**src/rtl/cache_burst_reader.sv**
```systemverilog
// cache_burst_reader
//   Read-side engine for the dual-port cache RAM. Accepts a (start_addr, burst_len)
//   command, drives the RAM read port (addrb, 1-cycle registered doutb) and returns
//   the words in address order on a valid/ready stream. A 4-entry FIFO absorbs the
//   RAM read latency and consumer backpressure.
//
//   Optional feature macro: CACHE_RD_STRIDE_EN
//     defined     : adds input 'stride', sampled with start; address step = stride
//     not defined : no stride port; address step = 1
//
// Ports
//   clk        in   1           clock, all registers on posedge
//   rst_n      in   1           synchronous active-low reset
//   start      in   1           command strobe, sampled only while idle
//   start_addr in   ADDR_WIDTH  first word address
//   burst_len  in   LEN_WIDTH   number of words (0 = empty burst, done only)
//   stride     in   ADDR_WIDTH  address step (only with CACHE_RD_STRIDE_EN)
//   busy       out  1           burst in progress
//   done       out  1           1-cycle completion pulse
//   ram_addrb  out  ADDR_WIDTH  RAM read address (registered)
//   ram_doutb  in   DATA_WIDTH  RAM read data, valid 1 cycle after addrb
//   m_data     out  DATA_WIDTH  stream data (FIFO head)
//   m_valid    out  1           stream valid
//   m_ready    in   1           stream ready
module cache_burst_reader #(
  parameter int DATA_WIDTH = 12,
  parameter int ADDR_WIDTH = 19,
  parameter int LEN_WIDTH  = ADDR_WIDTH + 1
) (
  input  logic                  clk,
  input  logic                  rst_n,
  input  logic                  start,
  input  logic [ADDR_WIDTH-1:0] start_addr,
  input  logic [LEN_WIDTH-1:0]  burst_len,
`ifdef CACHE_RD_STRIDE_EN
  input  logic [ADDR_WIDTH-1:0] stride,
`endif
  output logic                  busy,
  output logic                  done,
  output logic [ADDR_WIDTH-1:0] ram_addrb,
  input  logic [DATA_WIDTH-1:0] ram_doutb,
  output logic [DATA_WIDTH-1:0] m_data,
  output logic                  m_valid,
  input  logic                  m_ready
);

  typedef enum logic [1:0] {
    IDLE  = 2'd0,
    RUN   = 2'd1,
    DRAIN = 2'd2
  } state_e;

  state_e                state_q, state_d;
  logic [ADDR_WIDTH-1:0] ram_addrb_q, ram_addrb_d;
  logic [ADDR_WIDTH-1:0] next_addr_q, next_addr_d;
  logic [LEN_WIDTH-1:0]  len_q, len_d;
  logic [LEN_WIDTH-1:0]  issued_q, issued_d;
  logic                  v0_q, v0_d;
  logic                  v1_q, v1_d;
  logic                  done_q, done_d;
  logic [2:0]            count_q, count_d;
  logic [1:0]            rd_ptr_q, rd_ptr_d;
  logic [1:0]            wr_ptr_q, wr_ptr_d;
  logic [DATA_WIDTH-1:0] fifo_mem [4];

  logic [ADDR_WIDTH-1:0] step;
  logic [ADDR_WIDTH-1:0] start_step;
  logic                  push;
  logic                  pop;
  logic [2:0]            in_flight;

  // Address step: latched with the command when the stride feature is built in,
  // otherwise a constant increment of one word.
`ifdef CACHE_RD_STRIDE_EN
  logic [ADDR_WIDTH-1:0] stride_q, stride_d;

  assign step       = stride_q;
  assign start_step = stride;

  always_comb begin
    stride_d = stride_q;
    if (state_q == IDLE && start) begin
      stride_d = stride;
    end
  end

  always_ff @(posedge clk) begin
    if (!rst_n) begin
      stride_q <= '0;
    end else begin
      stride_q <= stride_d;
    end
  end
`else
  assign step       = ADDR_WIDTH'(1);
  assign start_step = ADDR_WIDTH'(1);
`endif

  // v1 marks a word on ram_doutb this cycle; it lands in the FIFO at the coming edge.
  assign push      = v1_q;
  assign pop       = (count_q != 3'd0) && m_ready;
  // Words already owed to the FIFO: stored plus both read-pipe stages. Keeping this
  // at 3 or below before issuing means every issued read always has a FIFO slot.
  assign in_flight = count_q + {2'b00, v0_q} + {2'b00, v1_q};

  // Next-state logic for the FSM, read issue pipe and FIFO pointers.
  always_comb begin
    state_d     = state_q;
    ram_addrb_d = ram_addrb_q;
    next_addr_d = next_addr_q;
    len_d       = len_q;
    issued_d    = issued_q;
    v0_d        = 1'b0;
    v1_d        = v0_q;
    done_d      = 1'b0;
    count_d     = count_q;
    rd_ptr_d    = rd_ptr_q;
    wr_ptr_d    = wr_ptr_q;

    case (state_q)
      IDLE: begin
        if (start) begin
          if (burst_len != '0) begin
            // The accepting edge already issues the first read.
            state_d     = (burst_len == LEN_WIDTH'(1)) ? DRAIN : RUN;
            len_d       = burst_len;
            issued_d    = LEN_WIDTH'(1);
            ram_addrb_d = start_addr;
            next_addr_d = start_addr + start_step;
            v0_d        = 1'b1;
          end else begin
            done_d = 1'b1;
          end
        end
      end
      RUN: begin
        if (issued_q != len_q && in_flight <= 3'd3) begin
          ram_addrb_d = next_addr_q;
          next_addr_d = next_addr_q + step;
          issued_d    = issued_q + LEN_WIDTH'(1);
          v0_d        = 1'b1;
          if (issued_q + LEN_WIDTH'(1) == len_q) begin
            state_d = DRAIN;
          end
        end
      end
      DRAIN: begin
        // Everything is issued; the burst ends when the last stored word leaves
        // and nothing is left in the read pipe.
        if (pop && count_q == 3'd1 && !v0_q && !v1_q) begin
          state_d = IDLE;
          done_d  = 1'b1;
        end
      end
      default: begin
        state_d = IDLE;
      end
    endcase

    if (push && !pop) begin
      count_d = count_q + 3'd1;
    end else if (!push && pop) begin
      count_d = count_q - 3'd1;
    end
    if (push) begin
      wr_ptr_d = wr_ptr_q + 2'd1;
    end
    if (pop) begin
      rd_ptr_d = rd_ptr_q + 2'd1;
    end
  end

  always_ff @(posedge clk) begin
    if (!rst_n) begin
      state_q     <= IDLE;
      ram_addrb_q <= '0;
      next_addr_q <= '0;
      len_q       <= '0;
      issued_q    <= '0;
      v0_q        <= 1'b0;
      v1_q        <= 1'b0;
      done_q      <= 1'b0;
      count_q     <= 3'd0;
      rd_ptr_q    <= 2'd0;
      wr_ptr_q    <= 2'd0;
    end else begin
      state_q     <= state_d;
      ram_addrb_q <= ram_addrb_d;
      next_addr_q <= next_addr_d;
      len_q       <= len_d;
      issued_q    <= issued_d;
      v0_q        <= v0_d;
      v1_q        <= v1_d;
      done_q      <= done_d;
      count_q     <= count_d;
      rd_ptr_q    <= rd_ptr_d;
      wr_ptr_q    <= wr_ptr_d;
    end
  end

  // FIFO storage needs no reset: entries are only visible while count_q covers them.
  always_ff @(posedge clk) begin
    if (push) begin
      fifo_mem[wr_ptr_q] <= ram_doutb;
    end
  end

  assign busy      = (state_q != IDLE);
  assign done      = done_q;
  assign ram_addrb = ram_addrb_q;
  assign m_valid   = (count_q != 3'd0);
  assign m_data    = m_valid ? fifo_mem[rd_ptr_q] : '0;

endmodule

```
**config.mk**
```make
export PLATFORM = ihp-sg13g2
export DESIGN_NAME = cache_burst_reader
export DESIGN_NICKNAME = d
export VERILOG_FILES = /design/src/rtl/cache_burst_reader.sv
export SDC_FILE = /design/constraint.sdc
export NUM_CORES = 1
export LEC_CHECK = 0
export BUFFER_PORTS_ARGS = -buffer_cell sg13g2_buf_2
export CAP_MARGIN = 5
export CORE_MARGIN = 22
export CORE_UTILIZATION = 65
export DETAILED_ROUTE_END_ITERATION = 7
export PLACE_DENSITY = 0.9
export RECOVER_POWER = 25
export SLEW_MARGIN = 20
export SYNTH_ARGS = -nofsm -noshare
export SYNTH_HDL_FRONTEND = slang
export SYNTH_SLANG_ARGS = --single-unit
```
**constraint.sdc**
```tcl
create_clock -name clk -period 2.7 [get_ports clk]
set_input_delay 0.135 -clock clk [delete_from_list [all_inputs] [get_ports clk]]
set_output_delay 0.135 -clock clk [all_outputs]
set_load 0.005 [all_outputs]
```
==> flow_results.xml, run 1 <==
<?xml version="1.0" encoding="UTF-8"?>
<metrics>
  <group name="die">
    <metric name="placement_rows" unit="">40</metric>
    <metric name="die_y" unit="um">198.3</metric>
    <metric name="dieArea" unit="um2">39320</metric>
    <metric name="chipWidth" unit="um">198.3</metric>
    <metric name="core_area" unit="um2">23300</metric>
    <metric name="well_tap_count" unit="">0</metric>
    <metric name="ioPinCount" unit="">89</metric>
    <metric name="start_util" unit="">0.6641</metric>
  </group>
  <group name="cells_and_area">
    <metric name="area_delta_synth_final" unit="%">21.90</metric>
    <metric name="drive_above_1_share" unit="">0.09976</metric>
    <metric name="fin_nets" unit="">1278</metric>
    <metric name="diodes" unit="">0</metric>
    <metric name="finish.utilization" unit="">0.8095</metric>
  </group>
  <group name="timing">
    <metric name="finalCritPeriodShare" unit="">0.7762</metric>
    <metric name="actual_slew_at_the_worst_max_slew_pin" unit="ns">0.4979</metric>
    <metric name="final.min_clock_period" unit="ns">2.096</metric>
    <metric name="grt_setup_unrepaired" unit="">no</metric>
    <metric name="timing_max_transition_violations_final" unit="">0</metric>
    <metric name="hold-worst-slack" unit="ns">0.03450</metric>
    <metric name="postLayoutSetupSlackWorst" unit="ns">0.6044</metric>
    <metric name="totalNegativeSetupSlack" unit="ns">0</metric>
    <metric name="finalSetupViolations" unit="">0</metric>
    <metric name="maxClockFrequency" unit="MHz">477.2</metric>
    <metric name="finalClockSkew" unit="ns">0.006589</metric>
    <metric name="finalHoldViolations" unit="">0</metric>
    <metric name="drv_fanout" unit="">1</metric>
    <metric name="max-slew-margin-rel" unit="">0.8014</metric>
  </group>
  <group name="clock_network">
    <metric name="number_of_hold_repair_buffers_added_at_the_cts_stage" unit="">33</metric>
    <metric name="cts_tree" unit="">done</metric>
    <metric name="cts-root-buf" unit="">sg13g2_buf_8</metric>
    <metric name="cts_made_buffers" unit="">49</metric>
    <metric name="cts_buffer_depth" unit="">3</metric>
    <metric name="post_cts.resized_instances" unit="">0</metric>
    <metric name="htree_levels" unit="">5</metric>
    <metric name="clk_latency" unit="ns">0.37</metric>
    <metric name="cts.sinks" unit="">140</metric>
    <metric name="clk_pin_slew" unit="ns">0.03</metric>
    <metric name="cts.repair_timing.setup_buffer_count" unit="">0</metric>
  </group>
  <group name="critical_path">
    <metric name="cp-endpoint" unit="">ram_addrb[4]</metric>
    <metric name="r2r-start" unit="">issued_q[19]</metric>
    <metric name="critical_path_peak_fanout" unit="">8</metric>
    <metric name="max_stage_delay" unit="ns">0.25</metric>
    <metric name="cp.required" unit="ns">2.95</metric>
    <metric name="r2r_end" unit="">ram_addrb[4]</metric>
    <metric name="worstPathCellList" unit="">xnor2_1 &gt; nand4_1 &gt; nor4_2 &gt; a221oi_1 &gt; buf_1 &gt; nand2b_1 &gt; buf_1 &gt; buf_1 &gt; nor2_1 &gt; nor3_1</metric>
    <metric name="r2r_slack" unit="ns">0.60</metric>
    <metric name="setup.worst_path.end_class" unit="">flop</metric>
    <metric name="critical_path_arrival" unit="ns">2.34</metric>
    <metric name="cpMaxStageDelayCell" unit="">sg13g2_xnor2_1</metric>
    <metric name="crit_path_most_repeated_cell" unit="">sg13g2_buf_1</metric>
    <metric name="worst-r2r-cell-count" unit="">10</metric>
    <metric name="worst_setup_path_start_kind" unit="">flop</metric>
    <metric name="critical_path_class" unit="">flop to flop</metric>
    <metric name="crit_path_start" unit="">issued_q[19]</metric>
  </group>
  <group name="placed_design">
    <metric name="buffer_ports.inserted" unit="">88</metric>
    <metric name="dp_hpwl" unit="um">22930</metric>
    <metric name="detailedPlace.worstSlack" unit="ns">0.6768</metric>
    <metric name="place.gp.congestion" unit="">0.5326</metric>
  </group>
  <group name="global_route">
    <metric name="antenna_found_initial" unit="">0</metric>
    <metric name="grt_pass1_vias" unit="">7762</metric>
    <metric name="grt_start_max_net_pins" unit="">17</metric>
    <metric name="grt_first_pass_wirelength" unit="um">53420</metric>
    <metric name="global_route.overflow_total" unit="">0</metric>
    <metric name="track_usage" unit="">0.1176</metric>
  </group>
  <group name="power_and_ir_drop">
    <metric name="irDropWorstVdd" unit="uV">3942</metric>
    <metric name="power.leakage" unit="uW">0.4231</metric>
    <metric name="power_per_cell_area" unit="nW/um2">344.5</metric>
  </group>
  <group name="synth">
    <metric name="most_area_consuming_cells_after_synthesis" unit="">sg13g2_dfrbpq_1, sg13g2_mux2_1, sg13g2_a21oi_1</metric>
    <metric name="synth_area_leader_cell" unit="">sg13g2_dfrbpq_1</metric>
    <metric name="synth.distinct_cells" unit="">38</metric>
    <metric name="synth_area" unit="um2">15470</metric>
    <metric name="ys_ff_latch" unit="">140</metric>
    <metric name="synthesis.instances" unit="">937</metric>
    <metric name="syn_area_per_cell" unit="um2">16.51</metric>
    <metric name="yosys_warnings" unit="">1</metric>
    <metric name="synth.top_cell.area_share" unit="">0.4433</metric>
    <metric name="seq_area_frac_synth" unit="">0.4433</metric>
  </group>
  <group name="routing">
    <metric name="detailedRoute.firstIterationViolations" unit="">554</metric>
    <metric name="postRouteAntennaNets" unit="">0</metric>
    <metric name="dr_total_vias" unit="">7885</metric>
    <metric name="drtPass1Iterations" unit="">5</metric>
    <metric name="via_per_inst" unit="">6.395</metric>
    <metric name="wire_per_inst" unit="um">27.67</metric>
    <metric name="routed_wirelength" unit="um">34110</metric>
    <metric name="detail_route.drc_violations" unit="">0</metric>
  </group>
  <group name="run_status">
    <metric name="failing_checks" unit="">max-fanout violations</metric>
    <metric name="run_status" unit="">complete, but fails checks</metric>
  </group>
  <group name="job">
    <metric name="max_capacitance_violation_count" unit="">0</metric>
  </group>
  <group name="worst_hold_path">
    <metric name="hold_path_depth" unit="">4</metric>
    <metric name="worst_hold_path_type" unit="">input port to flop</metric>
  </group>
</metrics>
==> cells by family (layout without fill, tap and decap cells) <==
kind of cell / Yosys count / after routing / synth area share
compound gates: 152 / 152 / 0.09767
other cells: 1 / 140 / 0.0004691
mux: 77 / 77 / 0.1058
xor+xnor: 47 / 47 / 0.04410
buf+inv: 117 / 274 / 0.07177
flops: 140 / 140 / 0.4433
simple gates: 403 / 403 / 0.2369
==> metrics by stage <==
step                      std cells  power, uW  cell area, um2
final                          1233       6497           18860
after global routing           1233       6695           18860
after global placement         1139       3856           16800
after CTS                      1233       6467           18910
after floorplan                1076       3686           16480
after detailed placement       1139       3887           16800
==> layout make-up <==
type	instances	area (um2)
fillers	862	4438
clock buffers	49	1504
repair buffers	188	1784
inverters	25	136.1
multi-input cells	679	7495
flip-flops and latches	140	6858
tie cells	140	1016
clock inverters	12	65.32
==> routing by layer <==
| metal | share of wire | global-route usage | routed length, um |
|---|---|---|---|
| Metal3 | 0.40 | 0.1681 | 13800 |
| Metal4 | 0.064 | 0.007505 | 2192 |
| Metal5 | 0.00029 | 0 | 10 |
| Metal2 | 0.53 | 0.3127 | 18110 |
==> cell usage after synthesis <==
cell type	n
sg13g2_nand3b_1	12
sg13g2_or3_1	7
sg13g2_or3_2	1
sg13g2_and2_1	35
sg13g2_and3_1	17
sg13g2_a21oi_1	72
sg13g2_nor2b_1	29
sg13g2_buf_16	1
sg13g2_nand4_1	14
sg13g2_a221oi_1	18
sg13g2_or2_1	8
sg13g2_or2_2	1
sg13g2_buf_8	7
sg13g2_tiehi	1
sg13g2_dfrbpq_1	140
sg13g2_xnor2_1	31
sg13g2_nor4_1	21
sg13g2_nor3_1	46
sg13g2_nor2_2	1
sg13g2_mux4_1	12
sg13g2_nand2_2	1
sg13g2_inv_4	1
sg13g2_inv_1	24
sg13g2_nand3_1	31
sg13g2_o21ai_1	49
sg13g2_a22oi_1	7
sg13g2_nand2b_1	7
sg13g2_buf_2	18
sg13g2_buf_4	16
sg13g2_nand2_1	85
sg13g2_and4_1	7
sg13g2_nor4_2	4
sg13g2_or4_1	1
sg13g2_buf_1	50
sg13g2_a21o_1	6
sg13g2_mux2_1	65
sg13g2_nor2_1	75
sg13g2_xor2_1	16
==> sequential cells by signal, indices dropped and copies added (netlist names), named ones only <==
| signal | cells |
|---|---|
| count_q | 3 |
| done | 1 |
| fifo_mem | 48 |
| issued_q | 20 |
| len_q | 20 |
| next_addr_q | 19 |
| push | 1 |
| ram_addrb | 19 |
| rd_ptr_q | 2 |
| state_q | 2 |
| v0_q | 1 |
| wr_ptr_q | 2 |
==> power breakdown <==
group          switching [uW]  internal [uW]
Sequential                121           3090
Clock                     780           1770
Combinational             371            363
Total                    1270           5220
==> worst max-delay path, delay by kind of cell, from the launching register on <==
kind                      cells  cell delay, ns
DFF                           1            0.20
and+or+nand+nor               5            0.83
AOI/OAI and AO/OA             1            0.14
xor gates and xnor gates      1            0.25
buffers and inverters         3            0.54
==> how the worst min path moves through the flow <==
stage | endpoint | slack, ns | start
after floorplan | len_q[10] | 0.24 | burst_len[10]
after global placement | push | 0.29 | v0_q
after detailed placement | push | 0.29 | v0_q
after CTS | next_addr_q[9] | 0.008 | start_addr[9]
after global routing | ram_addrb[17] | 0.02 | start_addr[17]
final | next_addr_q[9] | 0.03 | start_addr[9]
==> cell usage in the layout (no fill, tap or decap), drive strengths merged <==
master / n
nand2b: 7
a21o: 6
a22oi: 7
and3: 17
xnor2: 31
mux2: 65
or4: 1
nor3: 46
a221oi: 18
or3: 8
nand3: 31
inv: 37
and2: 35
mux4: 12
dlygate4sd3: 33
a21oi: 72
nor2: 76
nor2b: 29
nand2: 86
nand4: 14
and4: 7
tiehi: 140
nor4: 25
buf: 204
o21ai: 49
nand3b: 12
xor2: 16
or2: 9
dfrbpq: 140
Note: power is estimated with default switching activity, not from simulation.
==> run 2, diff against run 1 <==
Settings changed: CORE_UTILIZATION 65 to 54, PLACE_DENSITY 0.9 to 0.79.
Clock period 2.7 ns to 1.9 ns, I/O delays scaled along.
==> run 2 against run 1 <==
Effect of this change: core utilization fell by 13 points; clock power increased by 42%; routed wire length fell by 6.3%; the flow still finishes with violations (max-fanout violations); global-route usage is 2.4 points lower; clock skew about the same; final area up 1.8%; via count fell by 3.9%; critical path depth fell by 1; sequential share of layout area decreased by 0.66 points; die area is 16% higher; register-to-register slack worse by 0.49 ns; combinational power up 43%.
==> flow_results.xml, run 2 (synthesized netlist as in run 1, its figures left out) <==
<?xml version="1.0" encoding="UTF-8"?>
<metrics>
  <group name="timing">
    <metric name="final.min_clock_period" unit="ns">1.788</metric>
    <metric name="actual_slew_at_the_worst_max_slew_pin" unit="ns">0.5096</metric>
    <metric name="hold-worst-slack" unit="ns">0.02184</metric>
    <metric name="maxClockFrequency" unit="MHz">559.4</metric>
    <metric name="finalCritPeriodShare" unit="">0.9409</metric>
    <metric name="drv_fanout" unit="">1</metric>
    <metric name="max-slew-margin-rel" unit="">0.7967</metric>
    <metric name="grt_setup_unrepaired" unit="">yes</metric>
    <metric name="finalHoldViolations" unit="">0</metric>
    <metric name="finalClockSkew" unit="ns">0.006637</metric>
    <metric name="timing_max_transition_violations_final" unit="">0</metric>
    <metric name="finalSetupViolations" unit="">0</metric>
  </group>
  <group name="die">
    <metric name="chipWidth" unit="um">213.3</metric>
    <metric name="well_tap_count" unit="">0</metric>
    <metric name="core_area" unit="um2">28100</metric>
    <metric name="ioPinCount" unit="">89</metric>
    <metric name="die_y" unit="um">213.3</metric>
    <metric name="start_util" unit="">0.5506</metric>
    <metric name="dieArea" unit="um2">45480</metric>
    <metric name="placement_rows" unit="">44</metric>
  </group>
  <group name="worst_hold_path">
    <metric name="worst_hold_path_type" unit="">input port to flop</metric>
  </group>
  <group name="critical_path">
    <metric name="worst_setup_path_start_kind" unit="">flop</metric>
    <metric name="worst_path_dominant_cell_family" unit="">simple AND/OR/NAND/NOR gates</metric>
    <metric name="critical_path_class" unit="">flop to flop</metric>
    <metric name="setup.worst_path.end_class" unit="">flop</metric>
    <metric name="critical_path_peak_fanout" unit="">7</metric>
    <metric name="critical_path_arrival" unit="ns">2.03</metric>
    <metric name="worstPathCellList" unit="">xnor2_1 &gt; nand4_1 &gt; nor4_2 &gt; a221oi_1 &gt; buf_2 &gt; buf_1 &gt; o21ai_1 &gt; xnor2_1 &gt; nor2b_1</metric>
    <metric name="cpMaxStageDelayCell" unit="">sg13g2_dfrbpq_1</metric>
    <metric name="bufs_and_invs_on_worst_path" unit="">2</metric>
    <metric name="max_stage_delay" unit="ns">0.24</metric>
    <metric name="cp.required" unit="ns">2.14</metric>
    <metric name="crit_path_most_repeated_cell" unit="">sg13g2_xnor2_1</metric>
  </group>
  <group name="clock_network">
    <metric name="clk_pin_slew" unit="ns">0.03</metric>
    <metric name="cts_made_buffers" unit="">49</metric>
    <metric name="cts_tree" unit="">done</metric>
    <metric name="cts.sinks" unit="">140</metric>
    <metric name="clk_latency" unit="ns">0.37</metric>
    <metric name="cts-root-buf" unit="">sg13g2_buf_8</metric>
    <metric name="htree_levels" unit="">5</metric>
    <metric name="cts_buffer_depth" unit="">3</metric>
  </group>
  <group name="placed_design">
    <metric name="dp_hpwl" unit="um">23090</metric>
    <metric name="detailed_place.area" unit="um2">17050</metric>
    <metric name="place.gp.congestion" unit="">0.5384</metric>
    <metric name="number_of_cells_in_the_design_after_placement" unit="">1170</metric>
    <metric name="buffer_ports.inserted" unit="">88</metric>
  </group>
  <group name="global_route">
    <metric name="global_route.overflow_total" unit="">0</metric>
    <metric name="antenna_found_initial" unit="">0</metric>
    <metric name="grt_first_pass_wirelength" unit="um">49650</metric>
    <metric name="grt_start_max_net_pins" unit="">17</metric>
    <metric name="grt_pass1_vias" unit="">7501</metric>
    <metric name="track_usage" unit="">0.09380</metric>
  </group>
  <group name="routing">
    <metric name="drt-metal2-wl" unit="um">17200</metric>
    <metric name="detail_route.drc_violations" unit="">0</metric>
    <metric name="wire_per_inst" unit="um">25.13</metric>
    <metric name="via_per_inst" unit="">5.960</metric>
    <metric name="routed-wl-metal4" unit="um">1169</metric>
    <metric name="detailedRoute.firstIterationViolations" unit="">400</metric>
    <metric name="routed_wirelength" unit="um">31970</metric>
    <metric name="route.metal3.wl" unit="um">13590</metric>
    <metric name="dr_total_vias" unit="">7581</metric>
    <metric name="drtPass1Iterations" unit="">5</metric>
    <metric name="postRouteAntennaNets" unit="">0</metric>
  </group>
  <group name="power_and_ir_drop">
    <metric name="power_per_cell_area" unit="nW/um2">479.3</metric>
    <metric name="power.leakage" unit="uW">0.6859</metric>
    <metric name="irDropWorstVdd" unit="uV">19330</metric>
  </group>
  <group name="cells_and_area">
    <metric name="area_delta_synth_final" unit="%">24.15</metric>
    <metric name="drive_above_1_share" unit="">0.1077</metric>
    <metric name="fin_nets" unit="">1317</metric>
    <metric name="largest_register_ffs" unit="">48</metric>
    <metric name="diodes" unit="">0</metric>
    <metric name="mostFrequentLayoutCells" unit="">sg13g2_dfrbpq_1, sg13g2_tiehi, sg13g2_buf_1</metric>
    <metric name="fillerInstances" unit="">1315</metric>
    <metric name="layout.cell_area.non_filler" unit="um2">19210</metric>
    <metric name="registers.top_by_ff_count" unit="">fifo_mem</metric>
    <metric name="largest_registers" unit="">fifo_mem: 48 flops, issued_q: 20 flops, len_q: 20 flops</metric>
    <metric name="layout.cells.non_filler" unit="">1272</metric>
  </group>
  <group name="job">
    <metric name="max_capacitance_violation_count" unit="">0</metric>
  </group>
  <group name="run_status">
    <metric name="failing_checks" unit="">max-fanout violations</metric>
    <metric name="run_status" unit="">complete, but fails checks</metric>
  </group>
</metrics>
run 2: changes by cell type in the layout (fill, tap and decap cells not counted):
cell,before,now
sg13g2_buf_1,89,113
sg13g2_buf_2,66,77
sg13g2_buf_4,0,1
sg13g2_dlygate4sd3_1,33,36
sg13g2_inv_1,37,36
sg13g2_inv_4,0,1
sg13g2_nand2b_1,7,6
sg13g2_nand2b_2,0,1
run 2: final timing paths:
kind	from	to	slack [ns]	cells after the start
max	issued_q[13]	issued_q[12]	0.11	9
min	start	state_q[0]	0.02	4
max reg2reg	issued_q[13]	issued_q[12]	0.11	9
min reg2reg	v0_q	push	0.30	1
run 2: power breakdown:
part           switching [uW]  internal [uW]
logic                     510            536
clock network            1100           2510
registers                 157           4400
total                    1760           7440
run 2: worst reg2reg max path, delay by kind of cell (launching register included):
kind | cells | stage delay (ns)
AND/OR/NAND/NOR | 3 | 0.47
flip-flops | 1 | 0.24
AO/OA/AOI/OAI | 2 | 0.33
XOR/XNOR | 2 | 0.30
buffers and inverters | 2 | 0.33
run 2: what timing repair did:
action / 4_1_cts / 5_1_grt
endpoints found under the hold margin: 74 / 0
endpoints found under the setup margin: 0 / 18
setup buffers: 0 / 5
resized for setup: 0 / 2
hold buffers: 36 / 0
run 2: layout make-up:
cell class	instances	area, um2	share of cell area
multi-input combinational	679	7501	0.3905
sequential	140	6858	0.3571
timing repair buffer	227	2121	0.1104
clock buffer	49	1504	0.07831
tie	140	1016	0.05290
inverter	25	141.5	0.007368
clock inverter	12	65.32	0.003401
run 2: stage by stage:
step | util | TNS, ns | setup slack (ns) | power (uW)
floorplan | - | 0 | 0.3381 | 5239
global placement | 0.6066 | 0 | 0.1609 | 5507
detailed placement | 0.6066 | 0 | 0.08163 | 5542
CTS | 0.6834 | 0 | 0.08417 | 9221
global route | 0.6835 | -0.008704 | -0.008704 | 9500
finish | 0.6835 | 0 | 0.1123 | 9207
run 2: metal layers:
layer | vias up | track usage | share of wire
Metal5 | - | 0 | 0.00038
Metal3 | 197 | 0.1386 | 0.42
Metal4 | 2 | 0.002753 | 0.037
Metal1 | 3900 | - | -
Metal2 | 3482 | 0.2466 | 0.54
==> run 3, diff against run 2 <==
--- a/config.mk
+++ b/config.mk
@@ -9,5 +9,6 @@
 export CAP_MARGIN = 5
-export CORE_MARGIN = 22
+export CORE_MARGIN = 20
 export CORE_UTILIZATION = 54
 export DETAILED_ROUTE_END_ITERATION = 7
+export GPL_TIMING_DRIVEN = 0
 export PLACE_DENSITY = 0.79
--- a/constraint.sdc
+++ b/constraint.sdc
@@ -3,2 +3,2 @@
 set_output_delay 0.095 -clock clk [all_outputs]
-set_load 0.005 [all_outputs]
+set_load 0.1 [all_outputs]
==> run 3 against run 2 <==
Effect of this change: the run ends with negative hold slack, max-fanout violations unresolved; via count is 4.4% higher; power is 4.7% higher; maximum frequency shrank 3.3%; clock power about the same; first-iteration DRC count increased by 40%; sequential share of layout area is 1.9 points lower; sequential cell count did not move; register-to-register slack lost 0.06 ns; hold slack lost 0.039 ns; die area down 3.7%; clock skew up 0.0017 ns; critical path type unchanged.
==> flow_results.xml, run 3 (synthesized netlist as in run 1, its figures left out) <==
<?xml version="1.0" encoding="UTF-8"?>
<metrics>
  <group name="clock_network">
    <metric name="clk_pin_slew" unit="ns">0.03</metric>
    <metric name="cts-root-buf" unit="">sg13g2_buf_8</metric>
    <metric name="htree_levels" unit="">5</metric>
    <metric name="cts.sinks" unit="">140</metric>
    <metric name="cts_made_buffers" unit="">49</metric>
    <metric name="cts_buffer_depth" unit="">3</metric>
    <metric name="clk_latency" unit="ns">0.37</metric>
    <metric name="cts_tree" unit="">done</metric>
  </group>
  <group name="cells_and_area">
    <metric name="area_delta_synth_final" unit="%">31.10</metric>
    <metric name="largest_registers" unit="">fifo_mem: 48 flops, issued_q: 20 flops, len_q: 20 flops</metric>
    <metric name="fin_nets" unit="">1373</metric>
    <metric name="registers.top_by_ff_count" unit="">fifo_mem</metric>
    <metric name="layout.cells.most_common" unit="">sg13g2_tiehi</metric>
    <metric name="diodes" unit="">0</metric>
    <metric name="largest_register_ffs" unit="">48</metric>
    <metric name="mostFrequentLayoutCells" unit="">sg13g2_tiehi, sg13g2_dfrbpq_1, sg13g2_buf_1</metric>
    <metric name="fillerInstances" unit="">1260</metric>
    <metric name="drive_above_1_share" unit="">0.1611</metric>
  </group>
  <group name="global_route">
    <metric name="grt_most_used_layer" unit="">Metal2</metric>
    <metric name="track_usage" unit="">0.1062</metric>
    <metric name="metal3_usage" unit="">0.1646</metric>
    <metric name="grt_use_metal4" unit="">0.007153</metric>
    <metric name="global_route.overflow_total" unit="">0</metric>
    <metric name="grt_first_pass_wirelength" unit="um">54020</metric>
    <metric name="grt_start_max_net_pins" unit="">17</metric>
    <metric name="grt_util_metal2" unit="">0.2653</metric>
    <metric name="antenna_found_initial" unit="">0</metric>
    <metric name="grt_pass1_vias" unit="">7810</metric>
  </group>
  <group name="routing">
    <metric name="dr_total_vias" unit="">7917</metric>
    <metric name="wire_per_inst" unit="um">26.92</metric>
    <metric name="via_per_inst" unit="">5.962</metric>
    <metric name="drtPass1Iterations" unit="">4</metric>
    <metric name="postRouteAntennaNets" unit="">0</metric>
    <metric name="detailedRoute.firstIterationViolations" unit="">561</metric>
    <metric name="detail_route.drc_violations" unit="">0</metric>
    <metric name="routed_wirelength" unit="um">35750</metric>
  </group>
  <group name="critical_path">
    <metric name="critical_path_arrival" unit="ns">2.10</metric>
    <metric name="worst-r2r-cell-count" unit="">14</metric>
    <metric name="cp.required" unit="ns">2.15</metric>
    <metric name="worst_setup_path_start_kind" unit="">flop</metric>
    <metric name="setup.worst_path.end_class" unit="">flop</metric>
    <metric name="critical_path_peak_fanout" unit="">8</metric>
    <metric name="critical_path_class" unit="">flop to flop</metric>
  </group>
  <group name="die">
    <metric name="core_area" unit="um2">28100</metric>
    <metric name="chipWidth" unit="um">209.3</metric>
    <metric name="die_y" unit="um">209.3</metric>
    <metric name="dieArea" unit="um2">43790</metric>
    <metric name="placement_rows" unit="">44</metric>
    <metric name="well_tap_count" unit="">0</metric>
    <metric name="ioPinCount" unit="">89</metric>
    <metric name="start_util" unit="">0.5506</metric>
  </group>
  <group name="placed_design">
    <metric name="buffer_ports.inserted" unit="">84</metric>
    <metric name="place.gp.congestion" unit="">0.5259</metric>
    <metric name="detailedPlace.worstSlack" unit="ns">-0.6693</metric>
    <metric name="dp_hpwl" unit="um">25590</metric>
  </group>
  <group name="timing">
    <metric name="finalClockSkew" unit="ns">0.008359</metric>
    <metric name="final.min_clock_period" unit="ns">1.849</metric>
    <metric name="actual_slew_at_the_worst_max_slew_pin" unit="ns">0.4326</metric>
    <metric name="drv_fanout" unit="">1</metric>
    <metric name="timing_max_transition_violations_final" unit="">0</metric>
    <metric name="totalNegativeSetupSlack" unit="ns">0</metric>
    <metric name="finalCritPeriodShare" unit="">0.9732</metric>
    <metric name="hold-worst-slack" unit="ns">-0.01683</metric>
    <metric name="finalSetupViolations" unit="">0</metric>
    <metric name="max-slew-margin-rel" unit="">0.8275</metric>
    <metric name="postLayoutSetupSlackWorst" unit="ns">0.05099</metric>
    <metric name="maxClockFrequency" unit="MHz">540.8</metric>
    <metric name="finalHoldViolations" unit="">5</metric>
  </group>
  <group name="job">
    <metric name="max_capacitance_violation_count" unit="">0</metric>
  </group>
  <group name="run_status">
    <metric name="run_status" unit="">complete, but fails checks</metric>
    <metric name="failing_checks" unit="">negative hold slack, max-fanout violations</metric>
  </group>
  <group name="worst_hold_path">
    <metric name="worst_hold_path_type" unit="">input port to flop</metric>
    <metric name="hold_path_depth" unit="">3</metric>
  </group>
  <group name="power_and_ir_drop">
    <metric name="irDropWorstVdd" unit="uV">5234</metric>
    <metric name="total_power" unit="uW">9637</metric>
    <metric name="power_per_cell_area" unit="nW/um2">475.1</metric>
    <metric name="power.leakage" unit="uW">0.6434</metric>
  </group>
</metrics>
## run 3: cell type report
class / count / area, um2 / share of cell area
multi-input cells: 679 / 7631 / 0.3762
flip-flops and latches: 140 / 6866 / 0.3385
repair buffers: 193 / 2087 / 0.1029
clock buffers: 49 / 1504 / 0.07416
tie cells: 140 / 1016 / 0.05009
plain buffers: 90 / 978.0 / 0.04822
inverters: 25 / 136.1 / 0.006709
clock inverters: 12 / 65.32 / 0.003220
## run 3: what timing repair did
action,in CTS,in global routing
setup endpoints to repair,76,70
pin swaps,5,21
hold buffers,36,0
setup buffers,5,17
endpoints found under the hold margin,72,0
cloned,0,0
gates resized for setup,40,42
## run 3: stage by stage
stage / instance area (um2) / instances / util
final: 20280 / 1328 / 0.7218
after global placement: 17240 / 1160 / 0.6136
after CTS: 19990 / 1312 / 0.7113
after floorplan: 16480 / 1076 / -
after detailed placement: 17610 / 1210 / 0.6265
after global routing: 20280 / 1328 / 0.7218
## run 3: worst max-delay path, stage by stage, from the launching register on
cell             delay, ns
sg13g2_dfrbpq_1       0.17
sg13g2_buf_4          0.09
sg13g2_nand2b_1       0.08
sg13g2_buf_4          0.09
sg13g2_buf_8          0.10
sg13g2_mux2_1         0.14
sg13g2_buf_4          0.10
sg13g2_buf_8          0.08
sg13g2_nand4_1        0.14
sg13g2_buf_4          0.15
sg13g2_buf_1          0.10
sg13g2_nor4_2         0.19
sg13g2_mux2_1         0.20
sg13g2_nand3_1        0.05
sg13g2_o21ai_1        0.04
## run 3: routing by layer
| layer | wire, um | share of wire | vias to the layer above |
|---|---|---|---|
| Metal5 | 155 | 0.0043 | - |
| Metal4 | 2202 | 0.062 | 12 |
| Metal3 | 15240 | 0.43 | 328 |
| Metal2 | 18150 | 0.51 | 3555 |
| Metal1 | - | - | 4022 |
## run 3: where the power goes
group          switching [uW]  internal (uW)
logic                     887            638
clock network            1090           2510
registers                 115           4400
total                    2090           7550
## run 3: final timing paths
kind | start | endpoint | slack (ns)
hold / removal | rst_n | issued_q[4] | -0.02
setup reg to reg | state_q[1] | next_addr_q[18] | 0.05
setup / recovery | state_q[1] | next_addr_q[18] | 0.05
hold reg to reg | state_q[0] | done | 0.27
